<file path="src/rtl/phy_lane_sched_if.sv">
// Requester-side bundle of the lane scheduler: request/data in, grant/data out.
// Scheduler owns the grant side; requesters own req and the candidate bytes.
interface phy_lane_sched_if;
    logic [3:0] req;
    logic [7:0] data_req0;
    logic [7:0] data_req1;
    logic [7:0] data_req2;
    logic [7:0] data_req3;
    logic [3:0] gnt;
    logic [7:0] data_out;
    logic       valid_out;
    logic       idle_out;

    modport master (
        output req, data_req0, data_req1, data_req2, data_req3,
        input  gnt, data_out, valid_out, idle_out
    );

    modport slave (
        input  req, data_req0, data_req1, data_req2, data_req3,
        output gnt, data_out, valid_out, idle_out
    );
endinterface

</file>
<file path="src/rtl/phy_lane_sched.sv">
// Round-robin lane scheduler gated by a PHY link bring-up FSM; all outputs registered.
// Latency 1 cycle req->gnt; no backpressure, requesters simply hold req until granted.
module phy_lane_sched #(
    parameter logic [7:0] IDLE_SYM = 8'hBC
) (
    input  logic                  clk_f,
    input  logic                  default_values,
    input  logic                  phy_active,
    input  logic [3:0]            init_limit,
    phy_lane_sched_if.slave       lane,
    output logic [1:0]            state
);

    typedef enum logic [1:0] {
        ST_RESET  = 2'b00,
        ST_INIT   = 2'b01,
        ST_IDLE   = 2'b10,
        ST_ACTIVE = 2'b11
    } state_t;

    state_t     r_state, w_state_nxt;
    logic [3:0] r_cnt, w_cnt_nxt;
    logic [1:0] r_ptr, w_ptr_nxt;
    logic [3:0] r_gnt, w_gnt_nxt;
    logic [7:0] r_data, w_data_nxt;
    logic       r_valid, w_valid_nxt;
    logic       r_idle, w_idle_nxt;

    logic [3:0] w_lim;
    logic [3:0] w_cnt_inc;
    logic [7:0] w_data_req [4];
    logic       w_win_vld;
    logic [1:0] w_win_idx;
    logic [1:0] w_cand;

    assign w_lim     = (init_limit == 4'd0) ? 4'd1 : init_limit;
    assign w_cnt_inc = (r_cnt == 4'hF) ? r_cnt : r_cnt + 4'd1;

    assign w_data_req[0] = lane.data_req0;
    assign w_data_req[1] = lane.data_req1;
    assign w_data_req[2] = lane.data_req2;
    assign w_data_req[3] = lane.data_req3;

    // First requester found walking up from the pointer wins.
    always_comb begin
        w_win_vld = 1'b0;
        w_win_idx = 2'd0;
        w_cand    = 2'd0;
        for (int i = 0; i < 4; i++) begin
            w_cand = r_ptr + 2'(i);
            if (!w_win_vld && lane.req[w_cand]) begin
                w_win_vld = 1'b1;
                w_win_idx = w_cand;
            end
        end
    end

    always_comb begin
        w_state_nxt = r_state;
        w_cnt_nxt   = r_cnt;
        w_ptr_nxt   = r_ptr;
        w_gnt_nxt   = 4'd0;
        w_data_nxt  = IDLE_SYM;
        w_valid_nxt = 1'b0;
        case (r_state)
            ST_RESET: w_state_nxt = ST_INIT;
            ST_INIT: begin
                if (!phy_active) begin
                    w_cnt_nxt = 4'd0;
                end else if (w_cnt_inc >= w_lim) begin
                    w_state_nxt = ST_IDLE;
                    w_cnt_nxt   = 4'd0;
                end else begin
                    w_cnt_nxt = w_cnt_inc;
                end
            end
            ST_IDLE: begin
                if (!phy_active) begin
                    w_state_nxt = ST_INIT;
                    w_cnt_nxt   = 4'd0;
                    w_ptr_nxt   = 2'd0;
                end else if (lane.req != 4'd0) begin
                    w_state_nxt = ST_ACTIVE;
                end
            end
            ST_ACTIVE: begin
                // Link loss outranks both the drop to IDLE and any grant.
                if (!phy_active) begin
                    w_state_nxt = ST_INIT;
                    w_cnt_nxt   = 4'd0;
                    w_ptr_nxt   = 2'd0;
                end else if (!w_win_vld) begin
                    w_state_nxt = ST_IDLE;
                end else begin
                    w_gnt_nxt   = 4'b0001 << w_win_idx;
                    w_data_nxt  = w_data_req[w_win_idx];
                    w_valid_nxt = 1'b1;
                    w_ptr_nxt   = w_win_idx + 2'd1;
                end
            end
            default: w_state_nxt = ST_RESET;
        endcase
        w_idle_nxt = (w_state_nxt == ST_IDLE);
    end

    always_ff @(posedge clk_f or negedge default_values) begin
        if (!default_values) begin
            r_state <= ST_RESET;
            r_cnt   <= 4'd0;
            r_ptr   <= 2'd0;
            r_gnt   <= 4'd0;
            r_data  <= IDLE_SYM;
            r_valid <= 1'b0;
            r_idle  <= 1'b0;
        end else begin
            r_state <= w_state_nxt;
            r_cnt   <= w_cnt_nxt;
            r_ptr   <= w_ptr_nxt;
            r_gnt   <= w_gnt_nxt;
            r_data  <= w_data_nxt;
            r_valid <= w_valid_nxt;
            r_idle  <= w_idle_nxt;
        end
    end

    assign state          = r_state;
    assign lane.gnt       = r_gnt;
    assign lane.data_out  = r_data;
    assign lane.valid_out = r_valid;
    assign lane.idle_out  = r_idle;

endmodule

</file>
<file path="src/flat_wrapper.sv">
// flat-port wrapper written by rule: the top's interface ports become plain ports
module phy_lane_sched_flat 
#(
    parameter logic [7:0] IDLE_SYM = 8'hBC
)
  (clk_f, default_values, phy_active, init_limit, state, lane_req, lane_data_req0, lane_data_req1, lane_data_req2, lane_data_req3, lane_gnt, lane_data_out, lane_valid_out, lane_idle_out);
  phy_lane_sched_if lane_i ();
  input  logic clk_f;
  input  logic default_values;
  input  logic phy_active;
  input  logic [3:0] init_limit;
  output logic [1:0] state;
  input wire logic [$bits(lane_i.req)-1:0] lane_req;
  input wire logic [$bits(lane_i.data_req0)-1:0] lane_data_req0;
  input wire logic [$bits(lane_i.data_req1)-1:0] lane_data_req1;
  input wire logic [$bits(lane_i.data_req2)-1:0] lane_data_req2;
  input wire logic [$bits(lane_i.data_req3)-1:0] lane_data_req3;
  output wire logic [$bits(lane_i.gnt)-1:0] lane_gnt;
  output wire logic [$bits(lane_i.data_out)-1:0] lane_data_out;
  output wire logic [$bits(lane_i.valid_out)-1:0] lane_valid_out;
  output wire logic [$bits(lane_i.idle_out)-1:0] lane_idle_out;
  assign lane_i.req = lane_req;
  assign lane_i.data_req0 = lane_data_req0;
  assign lane_i.data_req1 = lane_data_req1;
  assign lane_i.data_req2 = lane_data_req2;
  assign lane_i.data_req3 = lane_data_req3;
  assign lane_gnt = lane_i.gnt;
  assign lane_data_out = lane_i.data_out;
  assign lane_valid_out = lane_i.valid_out;
  assign lane_idle_out = lane_i.idle_out;
  phy_lane_sched #(.IDLE_SYM(IDLE_SYM)) u_core (.clk_f(clk_f), .default_values(default_values), .phy_active(phy_active), .init_limit(init_limit), .lane(lane_i), .state(state));
endmodule
</file>
<file path="config.mk">
export PLATFORM = ihp-sg13g2
export DESIGN_NAME = phy_lane_sched_flat
export DESIGN_NICKNAME = d
export VERILOG_FILES = /design/src/rtl/phy_lane_sched_if.sv /design/src/rtl/phy_lane_sched.sv /design/src/flat_wrapper.sv
export SDC_FILE = /design/constraint.sdc
export NUM_CORES = 1
export LEC_CHECK = 0
export ABC_AREA = 1
export BUFFER_PORTS_ARGS = -buffer_cell sg13g2_buf_2
export CAP_MARGIN = 30
export CORE_MARGIN = 24
export CORE_UTILIZATION = 52
export DETAILED_ROUTE_END_ITERATION = 6
export PLACE_DENSITY = 0.85
export SYNTH_ARGS = -nofsm -noshare
export SYNTH_HDL_FRONTEND = slang
export SYNTH_SLANG_ARGS = --single-unit
</file>
<file path="constraint.sdc">
create_clock -name clk_f -period 1.5 [get_ports clk_f]
set_input_delay 0.225 -clock clk_f [delete_from_list [all_inputs] [get_ports clk_f]]
set_output_delay 0.225 -clock clk_f [all_outputs]
set_load 0.005 [all_outputs]
</file>
==> flow_summary.yaml, run 1 <==
status:
  status: "finished, final reports clean"
synthesis:
  synth_area_leader_cell: "dfrbpq_1"
  synth_top_area_share_pct: 39.3
  synth-seq-area-share_pct: 39.3
  synth.most_common_cell: "nand2_1"
  synth_xor_area_share_pct: 1.59
  synth.area.top_cells: "dfrbpq_1 39%, nand2_1 17%, nand3_1 10%"
  postSynthAreaPerCell_sq_um: 12.3
  yosysWarnings: 1
  yosys.area_share.simple_pct: 41.4
  synth_compound_area_share_pct: 7.01
  syn_area_sq_um: 2740
  synth_comb_area_leader: "simple AND/OR/NAND/NOR gates"
  syn_inst: 222
  synthTopCellsByCount: "66 x nand2_1, 31 x nand3_1, 29 x inv_1, 24 x nor2_1, 22 x dfrbpq_1"
  ys_types: 20
  synth_mux_area_share_pct: 0
  ys_ff_latch: 22
  synthFlopType: "dfrbpq_1"
  synthesis.nets: 265
clock_tree:
  cts_tree: "built"
  holdBufCountCts: 0
  cts_root_buf: "buf_4"
  cts_buffers: 5
  clk_pin_slew_ps: 50
  clock_latency_ps: 190
  cts_sinks: 22
  clk_path_buf_depth: 2
  h-tree-depth: 2
sta:
  clock_skew_ps: 4.11
  finalSetupTns_ps: 0
  drv_fanout: 0
  slew_violations: 0
  hold_viol: 0
  min_period_ps: 1410
  maxSlewHeadroom_pct: 86.3
  fmax_ghz: 0.709
  finalSetupViolations: 0
  fin_crit_sh_pct: 94.0
  worst_slew_pin_slew_ps: 343
routing:
  routed.top_layer: "Metal4"
  via_per_inst: 5.37
  wl_metal2_mm: 3.75
  drt.antenna.violating_nets: 0
  wl_per_cell_microns: 21.0
  drt_wl_total_mm: 6.38
  metal3WireLength_mm: 2.44
  first_pass_iters: 4
  drt_iter0_drc: 83
  drc: 0
  vias: 1628
  metal4_length_microns: 188
layout:
  multiInputGateArea_sq_um: 1380
  synthToLayoutAreaGrowth_pct: 25.6
  num-fill-cells: 263
  final_area_sq_um: 3440
  diodes: 0
  seq_area_sq_um: 1080
  drive_gt1_share_pct: 27.1
  nNetsFinal: 346
die:
  ioPinCount: 59
  coreArea_sq_um: 4930
  chipWidth_microns: 121
  nWellTaps: 0
  initial_core_util_pct: 55.6
  die_h_microns: 121
  dieArea_sq_um: 14500
  rows: 18
place:
  place_area_sq_um: 3260
  io_buffers: 58
  dp_hpwl_mm: 5.16
  finalWeightedCongestion: 0.507
setup_path:
  slowest_stage: "dfrbpq_2"
  cp-start-kind: "flop"
  path_class: "reg2reg"
  crit_chain: "buf_1 -> xor2_1 -> nor2_1 -> nor2_1 -> nand3_1 -> nand3_1 -> buf_8 -> buf_1 -> nand2_1 -> o21ai_1 -> nor2_1"
  cpMostUsedCell: "nor2_1"
  arrival_ps: 1480
  cp-end-kind: "flop"
  cp_max_fo: 8
  worstPathRequired_ps: 1570
  cp_slowest_stage_delay_ps: 260
global_routing:
  grt_overflow: 0
  grt_pass1_wl_mm: 9.68
  grt_max_degree: 9
  grt_pass1_vias: 1578
  antenna_found_initial: 0
  grt_usage_pct: 6.00
power_and_ir_drop:
  p_per_area_nw_per_um2: 733
  power.total_mw: 2.53
  ir_drop_uv: 10000
  p_leak_nw: 110
worst_hold_path:
  hold_class: "in2reg"
job:
  drv_cap: 0
[cell type report]
type	instances	share of cell area, %
Clock inverter	2	0.316
Clock buffer	5	2.11
Timing Repair Buffer	79	21.2
Sequential cell	22	31.3
Inverter	30	4.90
Multi-Input combinational cell	165	40.1
[per-layer routing]
layer / GRT usage [%] / vias to the layer above
Metal1: - / 878
Metal3: 8.48 / 45
Metal5: 0 / -
Metal4: 0 / 0
Metal2: 16.5 / 705
[repair_timing]
action	4_1_cts	5_1_grt
setup buffers	0	8
resized for setup	1	5
endpoints found under the setup margin	8	13
pin swaps	0	4
[placed cells by master (no fill, tap or decap), drive strengths merged]
cell	Yosys	layout
o21ai	14	14
nand3	31	31
a21oi	6	6
nor2	29	29
inv	30	32
nand4	1	1
buf	5	84
nor3	2	2
a22oi	1	1
nor2b	5	5
xor2	1	1
nand2b	3	3
nand2	70	70
xnor2	2	2
dfrbpq	22	22
[worst paths after layout]
check / depth (start not counted) / slack (ps) / start / endpoint
min reg2reg: 2 / 310 / u_core.r_cnt[2] / u_core.r_cnt[2]
min: 4 / 230 / lane_data_req0[5] / u_core.lane.data_out[5]
max: 11 / 90 / u_core.r_ptr[0] / u_core.lane.data_out[2]
max reg2reg: 11 / 90 / u_core.r_ptr[0] / u_core.lane.data_out[2]
min in group asynchronous: 1 / 260 / default_values / u_core.r_cnt[1]
max in group asynchronous: 2 / 940 / default_values / u_core.state[1]
[sequential cells by signal, summed over array words and instances, names as in the netlist]
signal / flops
u_core.lane.data_out: 8
u_core.lane.gnt: 4
u_core.r_cnt: 4
u_core.r_ptr: 2
u_core.state: 2
u_core.lane.idle_out: 1
u_core.lane.valid_out: 1
[stage by stage]
stage	hold WS, ps	utilization, %	setup slack (ps)	instances
after global routing	229	69.8	-37.4	303
final	227	69.8	89.9	303
after CTS	223	67.8	18.4	295
after global placement	286	66.0	33.9	288
after floorplan	268	-	228	222
after detailed placement	296	66.0	-7.24	288
[critical path: cells and delay by family, from the launching register on]
family	cells	cell delay, ps
buffers and inverters	3	310
AOI/OAI and AO/OA	1	100
and+or+nand+nor	6	490
DFF	1	260
xor gates and xnor gates	1	120
[where the power goes]
part | internal [mW] | switching, mW | total (mW)
registers | 0.946 | 0.0563 | 1.00
logic | 0.533 | 0.737 | 1.27
clock network | 0.127 | 0.126 | 0.253
[logic make-up after synthesis]
| kind of cell | count (synthesis) |
|---|---|
| and+or+nand+nor | 141 |
| buffers and inverters | 35 |
| DFF | 22 |
| AOI/OAI and AO/OA | 21 |
| xor gates and xnor gates | 3 |
Note: power is estimated with default switching activity, not from simulation.
==> run 2: changes to the inputs <==
--- a/config.mk
+++ b/config.mk
@@ -12,6 +12,7 @@
 export CORE_UTILIZATION = 52
 export DETAILED_ROUTE_END_ITERATION = 6
 export PLACE_DENSITY = 0.85
+export RECOVER_POWER = 50
 export SYNTH_ARGS = -nofsm -noshare
 export SYNTH_HDL_FRONTEND = slang
 export SYNTH_SLANG_ARGS = --single-unit
==> flow_summary.yaml, run 2 (synthesis results as in run 1) <==
status:
  status: "finished, final reports clean"
power_and_ir_drop:
  netSwitchingPower_mw: 0.919
  p_per_area_nw_per_um2: 735
  clockPowerShare_pct: 10.0
  p_int_mw: 1.60
  combPwrFrac_pct: 50.2
  ir_drop_uv: 10000
  pwr-share-seq_pct: 39.8
  p_sw_share_pct: 36.5
  p_leak_nw: 110
clock_tree:
  h-tree-depth: 2
  clk_pin_slew_ps: 40
  clk_path_buf_depth: 2
  cts_sinks: 22
  holdBufCountCts: 0
  cts_root_buf: "buf_4"
  clock_latency_ps: 190
  cts_buffers: 5
  cts_tree: "built"
die:
  nWellTaps: 0
  rows: 18
  chipWidth_microns: 121
  initial_core_util_pct: 55.6
  ioPinCount: 59
  die_h_microns: 121
  dieArea_sq_um: 14500
  coreArea_sq_um: 4930
routing:
  drc: 0
  drt.antenna.violating_nets: 0
  wl_per_cell_microns: 21.0
  vias: 1620
  drt_wl_total_mm: 6.37
  first_pass_iters: 4
  via_per_inst: 5.35
  drt_iter0_drc: 91
place:
  pre_cts_slack_ps: -7.24
  io_buffers: 58
  dp_hpwl_mm: 5.16
  finalWeightedCongestion: 0.507
layout:
  diodes: 0
  nNetsFinal: 346
  seq_area_sq_um: 1080
  synthToLayoutAreaGrowth_pct: 25.1
  multiInputGateArea_sq_um: 1380
  mostFrequentLayoutCells: "64 x nand2_1, 52 x buf_2, 31 x inv_1, 31 x nand3_1, 24 x buf_1"
  num-fill-cells: 269
  drive_gt1_share_pct: 24.4
  layout_commonest_cell: "nand2_1"
  largest_register_ffs: 8
sta:
  hold_viol: 0
  timing.final.ws_setup_ps: 89.1
  slew_violations: 0
  fin_crit_sh_pct: 94.1
  maxSlewHeadroom_pct: 86.5
  fmax_ghz: 0.709
  drv_fanout: 0
  holdWs_ps: 229
  worst_slew_pin_slew_ps: 338
  clock_skew_ps: 3.09
  min_period_ps: 1410
  finalSetupViolations: 0
global_routing:
  grt_overflow: 0
  grt_max_degree: 9
  grt_pass1_vias: 1578
  antenna_found_initial: 0
  grt_usage_pct: 6.00
  grt_pass1_wl_mm: 9.68
setup_path:
  cp-end-kind: "flop"
  cp_max_fo: 8
  cp-start-kind: "flop"
  path_class: "reg2reg"
  worstPathRequired_ps: 1570
  arrival_ps: 1480
worst_hold_path:
  hold_class: "in2reg"
job:
  drv_cap: 0
-- run 2: area by class of cell --
class | count | share of cell area [%]
Inverter | 30 | 4.92
Timing Repair Buffer | 79 | 20.9
Sequential cell | 22 | 31.5
Clock buffer | 5 | 2.12
Multi-Input combinational cell | 165 | 40.3
Clock inverter | 2 | 0.317
-- run 2: worst paths after layout --
check / start / end / slack, ps / cells past startpoint
setup / recovery: u_core.r_ptr[0] / u_core.lane.data_out[2] / 90 / 11
hold / removal: lane_data_req0[5] / u_core.lane.data_out[5] / 230 / 4
setup reg to reg: u_core.r_ptr[0] / u_core.lane.data_out[2] / 90 / 11
hold reg to reg: u_core.r_cnt[2] / u_core.r_cnt[2] / 310 / 2
max in group asynchronous: default_values / u_core.state[1] / 880 / 2
min in group asynchronous: default_values / u_core.r_cnt[1] / 330 / 1
-- run 2: power by group through the flow --
stage / Sequential (mW) / Clock (mW) / Combinational, mW
final: 1.00 / 0.251 / 1.27
after global routing: 1.01 / 0.279 / 1.41
after CTS: 1.00 / 0.256 / 1.12
after detailed placement: 1.01 / 0 / 1.11
after global placement: 1.01 / 0 / 1.08
after floorplan: 0.997 / 0 / 0.910
-- run 2: layer usage --
metal / global-route usage (%) / wire, microns / vias to the layer above
Metal2: 16.5 / 3810 / 704
Metal5: 0 / 0 / -
Metal4: 0 / 130 / 0
Metal3: 8.48 / 2430 / 39
Metal1: - / - / 877
-- run 2: critical path, cell delays in order (launching register included) --
cell and delay [ps]:
dfrbpq_2 260, buf_1 100, xor2_1 120, nor2_1 60, nor2_1 80, nand3_1 110
nand3_1 100, buf_8 100, buf_1 110, nand2_1 90, o21ai_1 100, nor2_1 50
-- run 2: timing repair --
action | in CTS | in global routing
gates cloned | 0 | 0
gates resized for setup | 1 | 5
setup buffers | 0 | 8
setup endpoints to repair | 8 | 13
pin swaps | 0 | 4
-- run 2: stage by stage --
step	total power [mW]	area, sq um	utilization (%)	TNS (ps)	std cells
4_1_cts	2.38	3340	67.8	0	295
3_5_place_dp	2.12	3260	66.0	-18.4	288
3_3_place_gp	2.09	3260	66.0	0	288
5_1_grt	2.70	3430	69.5	-48.4	303
2_1_floorplan	1.91	2740	-	0	222
6_report	2.52	3430	69.5	0	303
==> run 3: changes to the inputs <==
--- a/config.mk
+++ b/config.mk
@@ -11,6 +11,7 @@
 export CORE_MARGIN = 24
 export CORE_UTILIZATION = 52
 export DETAILED_ROUTE_END_ITERATION = 6
+export MAX_ROUTING_LAYER = Metal4
 export PLACE_DENSITY = 0.85
 export RECOVER_POWER = 50
 export SYNTH_ARGS = -nofsm -noshare
==> flow_summary.yaml, run 3 (synthesis results as in run 1) <==
status:
  status: "finished, final reports clean"
layout:
  largest_register_ffs: 8
  layout_commonest_cell: "nand2_1"
  final_area_sq_um: 3430
  finish.utilization_pct: 69.5
  diodes: 0
  nNetsFinal: 346
  mostFrequentLayoutCells: "64 x nand2_1, 52 x buf_2, 31 x inv_1, 31 x nand3_1, 24 x buf_1"
  synthToLayoutAreaGrowth_pct: 25.1
  num-fill-cells: 269
  instances_no_fill: 303
  drive_gt1_share_pct: 24.4
routing:
  first_pass_iters: 4
  wl_metal2_mm: 3.62
  drt.antenna.violating_nets: 0
  drt_wl_total_mm: 6.36
  metal4_length_microns: 325
  wl_per_cell_microns: 21.0
  vias: 1640
  drt_iter0_drc: 95
  metal3WireLength_mm: 2.41
  drc: 0
  via_per_inst: 5.41
power_and_ir_drop:
  p_per_area_nw_per_um2: 733
  ir_drop_uv: 9980
  p_leak_nw: 110
sta:
  clock_skew_ps: 2.53
  finalSetupViolations: 0
  drv_fanout: 0
  slew_violations: 0
  hold_viol: 0
  fin_crit_sh_pct: 93.6
  worst_slew_pin_slew_ps: 335
  fmax_ghz: 0.713
  min_period_ps: 1400
  maxSlewHeadroom_pct: 86.6
setup_path:
  reg2reg_from: "u_core.r_ptr[0]"
  cp_max_fo: 8
  slowest_stage: "dfrbpq_2"
  arrival_ps: 1470
  cp_slowest_stage_delay_ps: 260
  critical-path-top-delay-family: "simple AND/OR/NAND/NOR gates"
  cp-end-kind: "flop"
  rrSetupSlack_ps: 100
  crit_start: "u_core.r_ptr[0]"
  rr_endpoint: "u_core.lane.data_out[2]"
  critical_path_buf_inv_count: 3
  cpMostUsedCell: "nor2_1"
  ff2ff_path_depth: 11
  crit_chain: "buf_1 -> xor2_1 -> nor2_1 -> nor2_1 -> nand3_1 -> nand3_1 -> buf_8 -> buf_1 -> nand2_1 -> o21ai_1 -> nor2_1"
  path_class: "reg2reg"
  worstPathRequired_ps: 1570
  cp-start-kind: "flop"
worst_hold_path:
  holdPathEnd: "u_core.lane.data_out[5]"
  hold_class: "in2reg"
  min_from: "lane_data_req0[5]"
  whs_path_depth: 4
clock_tree:
  cts_buffers: 5
  h-tree-depth: 2
  cts_root_buf: "buf_4"
  clk_path_buf_depth: 2
  clock_latency_ps: 190
  cts_sinks: 22
  clk_pin_slew_ps: 40
  cts_tree: "built"
global_routing:
  grt_pass1_vias: 1582
  grt_overflow: 0
  grt_max_degree: 9
  grt_pass1_wl_mm: 9.69
  antenna_found_initial: 0
  grt_usage_pct: 8.33
die:
  nWellTaps: 0
  initial_core_util_pct: 55.6
  dieArea_sq_um: 14500
  rows: 18
  coreArea_sq_um: 4930
  die_h_microns: 121
  chipWidth_microns: 121
  ioPinCount: 59
job:
  drv_cap: 0
place:
  place_area_sq_um: 3260
  dp_hpwl_mm: 5.16
  place_inst: 288
  io_buffers: 58
  finalWeightedCongestion: 0.626
-- run 3: through the flow --
step	TNS, ps	hold WS (ps)	worst slack [ps]	total power [mW]
2_1_floorplan	0	268	228	1.91
3_3_place_gp	0	286	33.9	2.09
3_5_place_dp	-18.4	296	-7.24	2.12
4_1_cts	0	223	18.4	2.38
5_1_grt	-48.4	229	-37.4	2.70
6_report	0	229	96.6	2.51
-- run 3: worst max path at each step --
stage	to	slack, ps	depth (start not counted)
after detailed placement	u_core.r_ptr[1]	-7	11
after global placement	u_core.lane.data_out[0]	30	12
after floorplan	u_core.lane.data_out[0]	230	11
final	u_core.lane.data_out[2]	100	11
after global routing	u_core.lane.data_out[2]	-40	11
after CTS	u_core.lane.data_out[3]	20	13
-- run 3: worst reg2reg max path: cells and delay by family (launching register included) --
| kind | cells | stage delay, ps |
|---|---|---|
| XOR/XNOR | 1 | 120 |
| AND/OR/NAND/NOR | 6 | 490 |
| flip-flops | 1 | 260 |
| AO/OA/AOI/OAI | 1 | 100 |
| buffers and inverters | 3 | 310 |
-- run 3: per-layer routing --
metal   share of wire (%)  GRT usage (%)  vias up
Metal5                  0              -        -
Metal2                 57           16.5      711
Metal1                  -              -      875
Metal3                 38           8.45       54
Metal4                5.1              0        0
-- run 3: area by class of cell --
type                    count  area [sq um]  share of cell area, %
clock buffers               5          72.6                   2.12
clock inverters             2          10.9                  0.317
inverters                  30           169                   4.92
multi-input cells         165          1380                   40.3
flip-flops and latches     22          1080                   31.5
repair buffers             79           717                   20.9
-- run 3: report_power, final --
group | switching, mW | internal, mW
combinational | 0.735 | 0.528
sequential | 0.0561 | 0.946
clock | 0.123 | 0.127
total | 0.915 | 1.60
-- run 3: timing repair --
action / 4_1_cts / 5_1_grt
setup buffers: 0 / 8
gates resized for setup: 1 / 5
setup endpoints to repair: 8 / 13
hold buffers: 0 / 0
pin swaps: 0 / 4
